`src/rtl/serial_mac_pkg.sv`:
```
// serial_mac_pkg: shared state encoding and width helpers for the bit-serial MAC
package serial_mac_pkg;

   typedef enum logic [1:0] {IDLE, RUN, FINAL, DONE} state_t;

   // Exact signed product width of an na x nb multiply.
   function automatic int prod_w(input int na, input int nb);
      return na + nb;
   endfunction

   // Product-plus-result sum width: one guard bit over the wider operand.
   function automatic int sum_w(input int na, input int nb, input int nr);
      return ((na + nb > nr) ? na + nb : nr) + 1;
   endfunction

endpackage

```
`src/rtl/serial_mac_sat_trunc.sv`:
```
// sat_trunc: narrow a signed value to OW bits by clamping (SATURATE!=0) or wrapping
//   din  in   IW  signed value to narrow (IW > OW)
//   dout out  OW  clamped or low-OW-bit value
//   ovf  out  1   din does not fit in OW signed bits
module sat_trunc #(
   parameter int IW       = 17,
   parameter int OW       = 16,
   parameter int SATURATE = 1
) (
   input  logic signed [IW-1:0] din,
   output logic signed [OW-1:0] dout,
   output logic                 ovf
);

   logic [IW-OW:0] top;

   // The value fits exactly when every bit from the result sign bit upward agrees.
   assign top  = din[IW-1:OW-1];
   assign ovf  = !((&top) || !(|top));
   assign dout = (ovf && SATURATE != 0) ? (din[IW-1] ? {1'b1, {(OW-1){1'b0}}} : {1'b0, {(OW-1){1'b1}}})
                                        : din[OW-1:0];

endmodule

```
`src/rtl/serial_mac.sv`:
```
// serial_mac: bit-serial signed multiply-accumulate with saturating/wrapping result
//   clk, reset       clock and asynchronous active-high reset
//   a, b             signed operands, latched on an accepted start
//   start, acc_en    request and accumulate-onto-result flag (sampled with start)
//   clear            zero result/overflow while idle; forces accumulate base to 0 with start
//   busy, data_ready operation in progress / result valid until the next accepted start
//   result, overflow signed result and narrowing flag of the last operation
module serial_mac
   import serial_mac_pkg::*;
#(
   parameter int N_BITS_A      = 8,
   parameter int N_BITS_B      = 8,
   parameter int N_BITS_RESULT = 16,
   parameter int SATURATE      = 1
) (
   input  logic                            clk,
   input  logic                            reset,
   input  logic signed [N_BITS_A-1:0]      a,
   input  logic signed [N_BITS_B-1:0]      b,
   input  logic                            start,
   input  logic                            acc_en,
   input  logic                            clear,
   output logic                            busy,
   output logic                            data_ready,
   output logic signed [N_BITS_RESULT-1:0] result,
   output logic                            overflow
);

   localparam int PW = prod_w(N_BITS_A, N_BITS_B);
   localparam int SW = sum_w(N_BITS_A, N_BITS_B, N_BITS_RESULT);
   localparam int CW = $clog2(N_BITS_B) + 1;
   localparam logic [CW-1:0] LAST = CW'(N_BITS_B - 1);

   state_t                           state, state_nxt;
   logic [CW-1:0]                    cnt;
   logic signed [N_BITS_A-1:0]       a_q;
   logic [N_BITS_B-1:0]              b_q;
   logic                             use_acc, accept, last, b_bit, sat_ovf;
   logic signed [PW-1:0]             prod, a_ext, term;
   logic signed [SW-1:0]             sum, sum_q, p_ext, r_ext;
   logic signed [N_BITS_RESULT-1:0]  sat_res;

   assign busy       = (state == RUN) || (state == FINAL);
   assign data_ready = state == DONE;
   assign accept     = start && !busy;
   assign last       = cnt == LAST;
   assign b_bit      = |(b_q & (N_BITS_B'(1) << cnt));
   assign a_ext      = {{N_BITS_B{a_q[N_BITS_A-1]}}, a_q};
   assign term       = a_ext << cnt;
   assign p_ext      = {{(SW-PW){prod[PW-1]}}, prod};
   assign r_ext      = {{(SW-N_BITS_RESULT){result[N_BITS_RESULT-1]}}, result};
   assign sum        = p_ext + (use_acc ? r_ext : '0);

   always_comb begin
      state_nxt = accept                      ? RUN   :
                  (state == RUN && last)      ? FINAL :
                  (state == FINAL && cnt[0])  ? DONE  : state;
   end

   // FINAL spends two cycles: the wide sum is registered first so the adder and the
   // saturation compare never sit in one combinational path.
   always_ff @(posedge clk or posedge reset) begin
      if (reset) begin
         state    <= IDLE;
         cnt      <= '0;
         a_q      <= '0;
         b_q      <= '0;
         use_acc  <= 1'b0;
         prod     <= '0;
         sum_q    <= '0;
         result   <= '0;
         overflow <= 1'b0;
      end else begin
         state <= state_nxt;
         if (accept) begin
            a_q     <= a;
            b_q     <= b;
            use_acc <= acc_en && !clear;
            prod    <= '0;
            cnt     <= '0;
         end else if (state == RUN) begin
            cnt <= last ? '0 : cnt + 1'b1;
            // The top multiplier bit carries negative weight in two's complement.
            if (b_bit) prod <= last ? prod - term : prod + term;
         end else if (state == FINAL) begin
            cnt <= cnt + 1'b1;
            if (!cnt[0]) sum_q <= sum;
            else begin
               result   <= sat_res;
               overflow <= sat_ovf;
            end
         end else if (clear) begin
            result   <= '0;
            overflow <= 1'b0;
         end
      end
   end

   sat_trunc #(
      .IW(SW),
      .OW(N_BITS_RESULT),
      .SATURATE(SATURATE)
   ) u_sat (
      .din(sum_q),
      .dout(sat_res),
      .ovf(sat_ovf)
   );

endmodule
```
`config.mk`:
```
export PLATFORM = ihp-sg13g2
export DESIGN_NAME = serial_mac
export DESIGN_NICKNAME = d
export VERILOG_FILES = /design/src/rtl/serial_mac_pkg.sv /design/src/rtl/serial_mac_sat_trunc.sv /design/src/rtl/serial_mac.sv
export SDC_FILE = /design/constraint.sdc
export NUM_CORES = 1
export LEC_CHECK = 0
export CAP_MARGIN = 20
export CORE_UTILIZATION = 35
export CTS_BUF_LIST = sg13g2_buf_4
export DETAILED_ROUTE_END_ITERATION = 8
export DONT_BUFFER_PORTS = 1
export GPL_TIMING_DRIVEN = 0
export PLACE_DENSITY = 0.5
export SETUP_SLACK_MARGIN = 0.02
export SLEW_MARGIN = 5
export SYNTH_ARGS = -nofsm -noshare
export SYNTH_HDL_FRONTEND = slang
export SYNTH_HIERARCHICAL = 1
export SYNTH_SLANG_ARGS = --single-unit
```
`constraint.sdc`:
```
create_clock -name clk -period 6.7 [get_ports clk]
set_input_delay 1.34 -clock clk [delete_from_list [all_inputs] [get_ports clk]]
set_output_delay 1.34 -clock clk [all_outputs]
set_load 0.1 [all_outputs]
```
### Word level (Yosys, flattened, before mapping)

Cells that the tools add are included.

| word-level totals | value |
|---|---|
| bits in registers | 73 |
| bits of input ports | 21 |
| output and inout bits | 19 |
| word-level logic and storage cells | 65 |

| operators by class | value |
|---|---|
| add/sub/neg operators | 4 |
| equality and inequality tests | 5 |
| shift-type cells | 2 |
| mux-type cells | 20 |
| bitwise logic cells | 4 |
| reduce and logical (&&, ||, !) cells | 21 |

Operator list:

| kind | count |
|---|---|
| $mux 16 | 9 |
| $add 17x17->17 | 1 |
| $mux 17 | 1 |
| $add 16x16->16 | 1 |
| $mux 4 | 4 |
| $shl 16x4->16 | 1 |
| $sub 16x16->16 | 1 |
| $and 8x8->8 | 1 |
| $reduce_and 4->1 | 2 |
| $reduce_or 8->1 | 1 |
| $shl 1x4->8 const A | 1 |
| $mux 2 | 3 |
| $reduce_bool 2->1 | 3 |
| $reduce_bool 3->1 | 2 |
| $add 4x1->4 const B | 1 |
| $eq 2x2->1 const B | 2 |
| $eq 4x3->1 const B | 1 |
| $logic_and 1x1->1 | 4 |
| $logic_not 1->1 | 4 |
| $reduce_and 2->1 | 2 |
| $mux 1 | 3 |
| $not 1->1 | 3 |
| $eq 2x1->1 const B | 1 |
| $logic_or 1x1->1 | 2 |
| 2 further kinds | 2 |

### Depth between registers and ports, before layout

Gate-level depths: netlist of run 1.

| depth | value |
|---|---|
| word-level depth | 6 |
| gate-level depth with buffers | 20 |

### Cells and area by module

Netlist of run 1, hierarchy kept.

Modules (own cells, without submodules):

| module | times used | cells each | area each (um^2) | seq. area each (um^2) |
|---|---|---|---|---|
| serial_mac | 1 | 727 | 10405.2 | 3576.2 |
| sat_trunc | 1 | 51 | 645.9 | 0.0 |

### Least setup slack after synthesis of run 1

OpenSTA, ideal clock, no wires.

| timing | value |
|---|---|
| path kind | register to register |
| start point | register result[0] |
| end point | register sum_q[14] |
| data arrival time | 2454 ps |
| required time | 6572 ps |
| setup slack | 4118 ps |
| cell stages (with the launch flop) | 16 |
| clock period less this slack | 2582 ps |
| cells stage by stage | dfrbpq_1 and2_1 a221oi_1 o21ai_1 a221oi_1 or3_1 o21ai_1 a221oi_1 nor4_1 a21oi_1 o21ai_1 a21oi_1 xnor2_1 nand2_1 xnor2_1 o21ai_1 |

| between the ends | value |
|---|---|
| cells in the longest elaborated chain, start to end | 2 |

Ends and longest elaborated chain:

| element | RTL line | source |
|---|---|---|
| start: declaration | serial_mac.sv:25 | `output logic signed [N_BITS_RESULT-1:0] result,` |
| start signal: assignment | serial_mac.sv:89 | `result <= sat_res;` |
| $mux 17 | serial_mac.sv:52 | `assign sum = p_ext + (use_acc ? r_ext : '0);` |
| $add 17x17->17 | serial_mac.sv:52 |  |
| end signal: assignment | serial_mac.sv:87 | `if (!cnt[0]) sum_q <= sum;` |
| end: declaration | serial_mac.sv:40 | `logic signed [SW-1:0] sum, sum_q, p_ext, r_ext;` |

No other way between the ends.
A chain may end at the register's enable or synchronous reset.

### Final worst setup path of run 1

| timing | value |
|---|---|
| start point | register cnt[1] |
| end point | register prod[15] |

| between the ends | value |
|---|---|
| cells in the longest elaborated chain, start to end | 6 |
| elaborated cells between the ends (all ways) | 13 |
| those cells by class | add/sub (2); eq/ne (1); shift (2); mux (4); bitwise (1); reduce/logical (3) |

Ends and longest elaborated chain:

| element | RTL line | source |
|---|---|---|
| start: declaration | serial_mac.sv:35 | `logic [CW-1:0] cnt;` |
| start signal: assignment | serial_mac.sv:82 | `cnt <= last ? '0 : cnt + 1'b1;` |
| start signal: assignment | serial_mac.sv:86 | `cnt <= cnt + 1'b1;` |
| $shl 16x4->16 | serial_mac.sv:49 | `assign term = a_ext << cnt;` |
| $add 16x16->16 or $sub 16x16->16 (tied branches) | serial_mac.sv:84 | `if (b_bit) prod <= last ? prod - term : prod + term;` |
| $mux 16 (2 in a row) | serial_mac.sv:84 |  |
| $mux 16 | serial_mac.sv:81 | `end else if (state == RUN) begin` |
| $mux 16 | serial_mac.sv:75 | `if (accept) begin` |
| end signal: assignment | serial_mac.sv:84 |  |
| end: declaration | serial_mac.sv:39 | `logic signed [PW-1:0] prod, a_ext, term;` |

Parallel ways exist; a longest one is shown, timed or not. The select of a mux whose other input is x is not followed.

==> impl_metrics.py, run 1 <==
metrics = {
    "outcome": {
        "status": "finished with violations",
        "violations": "fanout limit",
    },
    "setup_path": {
        "slowest_stage": "mux4_1",
        "worst_setup_path_start_kind": "register",
        "crit_required_ps": 6880,
        "slowest_delay_ps": 260,
        "path_class": "register to register",
        "path_buf_inv": 7,
        "worstPathCellList": "buf_16, buf_16, buf_1, buf_2, buf_1, mux4_1, or4_1, a221oi_1, buf_1, a21o_1, nand4_1, a221oi_1, o21ai_1, buf_2, a221oi_1, nor4_2, a221oi_1, xnor2_1, mux2_1, o21ai_1",
        "crit_family": "buffers and inverters",
        "cp_max_fo": 8,
        "end_kind": "register",
        "worst_ep_arrival_time_ps": 3550,
        "crit_top_cell": "a221oi_1",
    },
    "route": {
        "wl_metal3_mm": 11.2,
        "antenna_left": 0,
        "vias": 5574,
        "dr_wl_metal4_mm": 1.04,
        "drt_iter0_drc": 337,
        "avgViaCountPerCell": 6.51,
        "topRoutingLayerUsed": "Metal4",
        "wire_per_inst_um": 28.5,
        "drt_first_pass_iters": 4,
        "wl_metal2_mm": 12.2,
        "wl_mm": 24.4,
        "route.detailed.drc": 0,
    },
    "final_layout": {
        "final_util": 0.381,
        "area_growth_pct": 6.12,
        "insertedDiodeCount": 0,
        "drive_gt1_frac": 0.0923,
        "layout.nets": 872,
    },
    "sta": {
        "drv_fanout": 1,
        "finalHoldViolations": 0,
        "relSlewSlack": 0.779,
        "tightest_slew_ps": 553,
        "slew_viol_final": 0,
        "min_period_over_period": 0.502,
        "rsz0062_at_grt": "no",
        "tns_ps": 0,
        "fin_skew_ps": 7.81,
        "clock.fmax_mhz": 297,
        "period_needed_ps": 3370,
        "setup_viol": 0,
    },
    "power_and_ir_drop": {
        "leakagePower_nw": 1240,
        "totalPowerFinal_w": 0.00283,
        "irDropWorstVdd_uv": 2560,
        "powerDensity_nw_per_um2": 241,
    },
    "logic_synthesis": {
        "ys_ff_latch": 73,
        "syn_avg_cell_area_um2": 14.2,
        "syn-cell-area_um2": 11100,
        "synthCells": 778,
        "ys_warn_count": 4,
        "synth.net_count": 799,
        "seq_area_frac_synth": 0.324,
        "synth.distinct_cells": 40,
    },
    "floorplanning": {
        "pin_count": 40,
        "rows": 46,
        "core_um2": 30800,
        "die_x_um": 213,
        "fp.dieH_um": 213,
        "taps": 0,
        "start_util": 0.359,
        "dieArea_um2": 45200,
    },
    "place": {
        "numPortBuffers": 0,
        "dpl.hpwl_mm": 19.8,
        "routabilityCongestion": 0.500,
    },
    "clock_tree": {
        "cts_tree": "done",
        "cts_made_buffers": 17,
        "hold_buffers": 0,
        "path_clk_slew_ps": 50,
        "cts_sinks": 73,
        "cts_root_buffer": "buf_4",
        "clk_latency_ps": 300,
        "clockBufferDepth": 2,
        "ctsResizeCount": 0,
        "htreeDepth": 4,
        "cts_setup_buffers": 0,
    },
    "min_path": {
        "hp-class": "register to register",
    },
    "job": {
        "maxCapViolations": 0,
    },
    "global_route": {
        "grt-ovfl-total": 0,
        "first_global_vias": 5692,
        "gr-usage-all-layers": 0.0740,
        "antenna_found_initial": 0,
        "grt_pass1_wl_mm": 38.1,
        "grt_start_max_net_pins": 17,
    },
}
-- cells by family (layout without fill, tap and decap cells) --
group | after synthesis | after routing | share of synthesized area
simple gates | 292 | 292 | 0.240
xor+xnor | 48 | 48 | 0.0630
flops | 73 | 73 | 0.324
buf+inv | 116 | 194 | 0.102
compound gates | 208 | 208 | 0.191
mux | 41 | 41 | 0.0804
-- final timing paths --
path | from | to | slack, ps | cells after the start
min | sum_q[8] | sum_q[8] | 290 | 2
max reg2reg | cnt[1] | prod[15] | 3330 | 20
min reg2reg | sum_q[8] | sum_q[8] | 290 | 2
max in group asynchronous | reset | sum_q[5] | 4650 | 4
min in group asynchronous | reset | result[13] | 1630 | 3
max | cnt[1] | prod[15] | 3330 | 20
-- registers in the layout (all words and copies together) (netlist names) --
| register | flops |
|---|---|
| sum_q | 17 |
| prod | 16 |
| result | 16 |
| a_q | 8 |
| b_q | 8 |
| cnt | 4 |
| state | 2 |
| overflow | 1 |
| use_acc | 1 |
-- synth_stat cells --
master / instances / share of area
o21ai_1: 101 / 0.083
nand2_1: 76 / 0.050
dfrbpq_1: 73 / 0.32
nor2_1: 50 / 0.033
a21oi_1: 49 / 0.040
inv_1: 49 / 0.024
xnor2_1: 41 / 0.054
buf_1: 36 / 0.024
nand3_1: 33 / 0.027
mux2_1: 31 / 0.051
nor2b_1: 29 / 0.024
a21o_1: 27 / 0.031
and2_1: 25 / 0.021
a221oi_1: 17 / 0.022
nor3_1: 15 / 0.012
nand2b_2: 14 / 0.018
a22oi_1: 11 / 0.011
buf_8: 11 / 0.023
buf_2: 8 / 0.0066
buf_4: 8 / 0.011
or2_1: 8 / 0.0066
mux4_1: 7 / 0.024
xor2_1: 7 / 0.0092
and3_1: 6 / 0.0069
or3_1: 6 / 0.0069
nand4_1: 5 / 0.0049
nand2b_1: 4 / 0.0033
nand3b_1: 4 / 0.0046
nor2_2: 4 / 0.0039
a21oi_2: 3 / 0.0039
buf_16: 3 / 0.012
mux2_2: 3 / 0.0054
nor4_1: 3 / 0.0030
nor4_2: 3 / 0.0059
nor3_2: 2 / 0.0030
or4_1: 2 / 0.0026
and4_1: 1 / 0.0013
inv_4: 1 / 0.00099
nand2_2: 1 / 0.00099
or3_2: 1 / 0.0013
-- worst reg2reg max path, delay by kind of cell (launching register included) --
| kind | cells | stage delay, ps |
|---|---|---|
| xor gates and xnor gates | 1 | 130 |
| muxes | 2 | 440 |
| DFF | 1 | 220 |
| AOI/OAI and AO/OA | 7 | 1010 |
| buffers and inverters | 7 | 1020 |
| and+or+nand+nor | 3 | 430 |
-- power by group --
group	switching (W)	internal [W]
clock network	0.000112	0.0000955
registers	0.000129	0.000811
logic	0.000926	0.000752
total	0.00117	0.00166
-- routing by layer --
| metal | track usage | up-vias |
|---|---|---|
| Metal2 | 0.179 | 2558 |
| Metal3 | 0.122 | 146 |
| Metal5 | 0 | - |
| Metal1 | - | 2870 |
| Metal4 | 0.000294 | 0 |
-- layout make-up --
cell class / instances / area [um^2]
Sequential cell: 73 / 3580
Buffer: 66 / 846
Fill cell: 2023 / 19100
Clock inverter: 7 / 38.1
Multi-Input combinational cell: 589 / 6350
Clock buffer: 17 / 247
Timing Repair Buffer: 54 / 392
Inverter: 50 / 278
-- placed cells by master, fill, tap and decap left out, types with 3 or more instances in the layout --
master / n
buf_16: 3
mux2_2: 3
a22oi_1: 11
nor2_1: 50
mux2_1: 31
xnor2_1: 41
a21o_1: 27
o21ai_1: 101
and2_1: 25
buf_8: 11
nand4_1: 5
xor2_1: 7
a221oi_1: 17
dfrbpq_1: 73
or2_1: 8
nor3_1: 15
buf_2: 8
inv_1: 56
nand2b_1: 4
nor2_2: 4
nand3_1: 33
nor2b_1: 29
nand2_1: 76
mux4_1: 7
nor4_2: 3
or3_1: 6
buf_4: 25
a21oi_1: 49
a21oi_2: 3
nand2b_2: 14
nand3b_1: 4
buf_1: 90
nor4_1: 3
and3_1: 6
-- through the flow --
stage	std cells	instance area, um^2	worst slack, ps	hold WS, ps
floorplan	778	11100	3880	268
global placement	778	11100	3260	279
detailed placement	832	11400	3390	286
CTS	856	11700	3380	298
global route	856	11700	3120	308
finish	856	11700	3330	293
No activity file was read; power rests on OpenSTA's default activity.
==> run 2: changes to the inputs <==
--- a/config.mk
+++ b/config.mk
@@ -11,7 +11,7 @@
 export DETAILED_ROUTE_END_ITERATION = 8
 export DONT_BUFFER_PORTS = 1
 export GPL_TIMING_DRIVEN = 0
-export PLACE_DENSITY = 0.5
+export PLACE_DENSITY = 0.52
 export SETUP_SLACK_MARGIN = 0.02
 export SLEW_MARGIN = 5
 export SYNTH_ARGS = -nofsm -noshare
==> constraint.sdc (replaced) <==
create_clock -name clk -period 2.76 [get_ports clk]
set_input_delay 0.552 -clock clk [delete_from_list [all_inputs] [get_ports clk]]
set_output_delay 0.552 -clock clk [all_outputs]
set_load 0.1 [all_outputs]
==> run 2 against run 1 <==
The flow finishes with violations (fanout limit, setup timing); highest routed layer unchanged; maximum frequency up 18%; critical endpoint is now prod[14]; sequential power up 140%; largest cell class unchanged; setup slack worse by 3400 ps.
==> impl_metrics.py, run 2 (same netlist as run 1, synthesis figures left out) <==
metrics = {
    "clock_tree": {
        "path_clk_slew_ps": 50,
        "cts_tree": "done",
        "clk_latency_ps": 310,
        "htreeDepth": 4,
        "cts_made_buffers": 17,
        "cts_sinks": 73,
        "hold_buffers": 0,
        "clockBufferDepth": 2,
        "cts_root_buffer": "buf_4",
    },
    "global_route": {
        "grt_start_max_net_pins": 17,
        "grt_pass1_wl_mm": 39.2,
        "gr-usage-all-layers": 0.0759,
        "antenna_found_initial": 0,
        "first_global_vias": 5814,
        "grt-ovfl-total": 0,
    },
    "route": {
        "vias": 5889,
        "drt_first_pass_iters": 5,
        "avgViaCountPerCell": 6.43,
        "wl_mm": 25.8,
        "drt_iter0_drc": 393,
        "wire_per_inst_um": 28.1,
        "antenna_left": 0,
        "route.detailed.drc": 0,
    },
    "final_layout": {
        "drive_gt1_frac": 0.151,
        "area_growth_pct": 14.0,
        "reg_top3": "sum_q (17), prod (16), result (16)",
        "layout.nets": 932,
        "register_area_um2": 3590,
        "insertedDiodeCount": 0,
        "final_common_cell": "buf_1",
        "fill_cells": 2012,
        "largest_register_ffs": 17,
        "final_cells": 916,
        "layout_common_cells": "buf_1 (124), o21ai_1 (101), nand2_1 (72), dfrbpq_1 (64), inv_1 (54)",
        "regMostFlops": "sum_q",
        "multi_input_area_um2": 6450,
        "final_util": 0.409,
    },
    "sta": {
        "clock.fmax_mhz": 351,
        "setup_viol": 2,
        "period_needed_ps": 2850,
        "tightest_slew_ps": 543,
        "fin_skew_ps": 8.51,
        "drv_fanout": 1,
        "min_period_over_period": 1.03,
        "whs_ps": 295,
        "relSlewSlack": 0.783,
        "slew_viol_final": 0,
        "rsz0062_at_grt": "yes",
        "finalHoldViolations": 0,
        "tns_ps": -166,
        "layout_setup_ws_ps": -90.1,
    },
    "outcome": {
        "violations": "fanout limit, setup timing",
        "status": "finished with violations",
    },
    "power_and_ir_drop": {
        "powerDensity_nw_per_um2": 601,
        "leakagePower_nw": 1190,
        "irDropWorstVdd_uv": 11700,
    },
    "floorplanning": {
        "taps": 0,
        "fp.dieH_um": 213,
        "pin_count": 40,
        "core_um2": 30800,
        "start_util": 0.359,
        "dieArea_um2": 45200,
        "die_x_um": 213,
        "rows": 46,
    },
    "place": {
        "numPortBuffers": 0,
        "routabilityCongestion": 0.500,
        "pre_cts_slack_ps": -538,
        "dp_cells": 831,
        "dpl.hpwl_mm": 20.0,
    },
    "setup_path": {
        "crit_required_ps": 2950,
        "cp_max_fo": 8,
        "worst_setup_path_start_kind": "register",
        "end_kind": "register",
        "worst_ep_arrival_time_ps": 3040,
        "path_class": "register to register",
    },
    "job": {
        "maxCapViolations": 0,
    },
    "min_path": {
        "hp-class": "register to register",
    },
}
run 2: power breakdown:
part           switching, W  internal (W)
clock              0.000263      0.000232
combinational       0.00249       0.00229
sequential         0.000318       0.00198
total               0.00307       0.00450
run 2: final timing paths:
path | startpoint | to | slack, ps | depth (start not counted)
max | cnt[1] | prod[14] | -90 | 24
min | sum_q[4] | sum_q[4] | 290 | 2
max reg2reg | cnt[1] | prod[14] | -90 | 24
min reg2reg | sum_q[4] | sum_q[4] | 290 | 2
max in group asynchronous | reset | sum_q[5] | 1500 | 4
min in group asynchronous | reset | prod[12] | 600 | 2
run 2: repair_timing:
item / 4_1_cts / 5_1_grt
endpoints found under the setup margin: 12 / 11
setup buffers: 37 / 25
resized for setup: 53 / 25
pin swaps: 25 / 25
run 2: final cells by class:
type / count / share of cell area
inverter: 50 / 0.0229
multi-input combinational: 589 / 0.512
clock buffer: 17 / 0.0196
clock inverter: 7 / 0.00302
buffer: 65 / 0.0696
timing repair buffer: 115 / 0.0877
sequential: 73 / 0.285
run 2: critical path, cell delays in order (launching register included):
cell and delay [ps]:
dfrbpq_2 210, buf_16 80, buf_16 60, buf_16 70
buf_16 70, buf_16 60, mux4_1 170, buf_8 100
nand2_2 30, a21oi_2 50, a21o_1 120, buf_1 70
or3_1 170, nor2_2 100, mux2_1 180, a221oi_1 140
buf_4 160, or2_1 100, a221oi_1 60, nor4_2 210
buf_1 120, a21oi_2 60, xnor2_1 120, o21ai_1 110
a21o_1 110
run 2: per-layer routing:
| layer | vias to the layer above | wire length (um) | GRT usage |
|---|---|---|---|
| Metal3 | 202 | 11200 | 0.122 |
| Metal2 | 2690 | 13300 | 0.186 |
| Metal5 | - | 0 | 0 |
| Metal1 | 2997 | - | - |
| Metal4 | 0 | 1260 | 0.00274 |
run 2: metrics by stage:
step                      total power (W)  area, um^2
after floorplan                   0.00547       11100
after global placement            0.00617       11100
after detailed placement          0.00637       11400
after CTS                         0.00724       12300
after global routing              0.00808       12600
final                             0.00757       12600
==> run 3: changes to the inputs <==
==> constraint.sdc (replaced) <==
create_clock -name clk -period 2.4 [get_ports clk]
set_input_delay 0.48 -clock clk [delete_from_list [all_inputs] [get_ports clk]]
set_output_delay 0.48 -clock clk [all_outputs]
set_load 0.1 [all_outputs]
==> run 3 against run 2 <==
The run still ends with fanout limit, setup timing unresolved; maximum frequency grew 1.9%; clock power grew 16%; sequential power grew 16%; worst hold slack lost 39 ps; total power grew 15%; critical endpoint is now prod[15]; largest power group unchanged.
==> impl_metrics.py, run 3 (same netlist as run 1, synthesis figures left out) <==
metrics = {
    "setup_path": {
        "worst_ep_arrival_time_ps": 2970,
        "crit_required_ps": 2570,
        "path_buf_inv": 4,
        "reg2reg_slack_ps": -400,
        "r2r_cells": 19,
        "cp_max_fo": 7,
        "worstPathCellList": "buf_8, buf_16, nor2b_2, o21ai_1, a221oi_1, or4_1, a221oi_1, buf_2, a21o_1, nand4_1, a221oi_1, o21ai_1, buf_2, a221oi_1, nor4_2, a221oi_1, xnor2_1, mux2_1, o21ai_1",
        "end_kind": "register",
        "crit_family": "compound AO/OA/AOI/OAI gates",
        "path_class": "register to register",
        "cp.depth": 19,
        "crit_top_cell": "a221oi_1",
        "slowest_stage": "or4_1",
        "worst_setup_path_start_kind": "register",
        "slowest_delay_ps": 230,
    },
    "final_layout": {
        "regMostFlops": "sum_q",
        "final_common_cell": "buf_1",
        "insertedDiodeCount": 0,
        "largest_register_ffs": 17,
        "fin_area_um2": 12800,
        "area_growth_pct": 16.1,
        "fill_cells": 1980,
        "reg_top3": "sum_q (17), prod (16), result (16)",
        "drive_gt1_frac": 0.172,
        "final_util": 0.417,
        "layout.nets": 950,
        "layout_common_cells": "buf_1 (139), o21ai_1 (101), nand2_1 (68), dfrbpq_1 (62), inv_1 (56)",
    },
    "sta": {
        "layout_setup_ws_ps": -398,
        "finalHoldViolations": 0,
        "min_period_over_period": 1.17,
        "whs_ps": 256,
        "tightest_slew_ps": 561,
        "tns_ps": -2380,
        "slew_viol_final": 0,
        "period_needed_ps": 2800,
        "drv_fanout": 1,
        "setup_viol": 14,
        "rsz0062_at_grt": "yes",
        "relSlewSlack": 0.776,
        "fin_skew_ps": 9.72,
        "clock.fmax_mhz": 357,
    },
    "floorplanning": {
        "taps": 0,
        "dieArea_um2": 45200,
        "fp.dieH_um": 213,
        "start_util": 0.359,
        "pin_count": 40,
        "core_um2": 30800,
        "rows": 46,
        "die_x_um": 213,
    },
    "route": {
        "antenna_left": 0,
        "vias": 5956,
        "wire_per_inst_um": 27.9,
        "route.detailed.drc": 0,
        "dr_wl_metal4_mm": 1.29,
        "avgViaCountPerCell": 6.38,
        "drt_iter0_drc": 405,
        "wl_metal3_mm": 11.4,
        "wl_mm": 26.1,
        "drt_first_pass_iters": 5,
        "wl_metal2_mm": 13.4,
    },
    "outcome": {
        "status": "finished with violations",
        "violations": "fanout limit, setup timing",
    },
    "global_route": {
        "grt_start_max_net_pins": 17,
        "use_metal3": 0.124,
        "gr-usage-all-layers": 0.0776,
        "use_metal2": 0.192,
        "grt.busiest_layer": "Metal2",
        "antenna_found_initial": 0,
        "grt-ovfl-total": 0,
        "grtUsagemetal4": 0.00206,
        "first_global_vias": 5944,
        "grt_pass1_wl_mm": 40.1,
    },
    "place": {
        "numPortBuffers": 0,
        "routabilityCongestion": 0.513,
        "dpl.hpwl_mm": 19.8,
        "dpl-instance-area_um2": 11500,
    },
    "clock_tree": {
        "cts_made_buffers": 17,
        "htreeDepth": 4,
        "cts_root_buffer": "buf_4",
        "path_clk_slew_ps": 40,
        "clk_latency_ps": 300,
        "cts_tree": "done",
        "clockBufferDepth": 2,
        "cts_sinks": 73,
        "hold_buffers": 0,
    },
    "min_path": {
        "hp-class": "primary input to register",
        "holdPathStages": 1,
    },
    "power_and_ir_drop": {
        "irDropWorstVdd_uv": 10100,
        "leakagePower_nw": 1180,
        "totalPowerFinal_w": 0.00873,
        "powerDensity_nw_per_um2": 680,
    },
    "job": {
        "maxCapViolations": 0,
    },
}
run 3: worst paths after layout:
kind                            startpoint       end
worst max-delay path                a_q[1]  prod[15]
worst min-delay path                 start  state[1]
worst max register to register      a_q[1]  prod[15]
worst min register to register    sum_q[0]  sum_q[0]
max in group asynchronous            reset  sum_q[0]
min in group asynchronous            reset  prod[12]
run 3: layer usage:
metal | vias up | part of all wire
Metal1 | 3042 | -
Metal2 | 2719 | 0.51
Metal3 | 195 | 0.44
Metal4 | 0 | 0.049
Metal5 | - | 0
run 3: repair_timing:
item,4_1_cts,5_1_grt
pin swaps,42,51
hold endpoints to repair,0,0
endpoints found under the setup margin,22,17
resized for setup,71,31
setup buffers,71,27
run 3: area by class of cell:
class / instances / area (um^2) / share of cell area
Buffer: 59 / 748 / 0.0582
Clock buffer: 17 / 247 / 0.0192
Clock inverter: 7 / 38.1 / 0.00297
Inverter: 50 / 278 / 0.0216
Multi-Input combinational cell: 589 / 6540 / 0.510
Sequential cell: 73 / 3600 / 0.280
Timing Repair Buffer: 139 / 1390 / 0.108
run 3: through the flow:
stage,instances,setup WS [ps]
2_1_floorplan,778,-125
3_3_place_gp,778,-483
3_5_place_dp,831,-870
4_1_cts,922,-352
5_1_grt,934,-553
6_report,934,-398
run 3: where the power goes:
| group | switching, W | total, W | internal, W |
|---|---|---|---|
| clock | 0.000306 | 0.000574 | 0.000267 |
| sequential | 0.000380 | 0.00266 | 0.00228 |
| combinational | 0.00287 | 0.00550 | 0.00262 |
| total | 0.00356 | 0.00873 | 0.00517 |
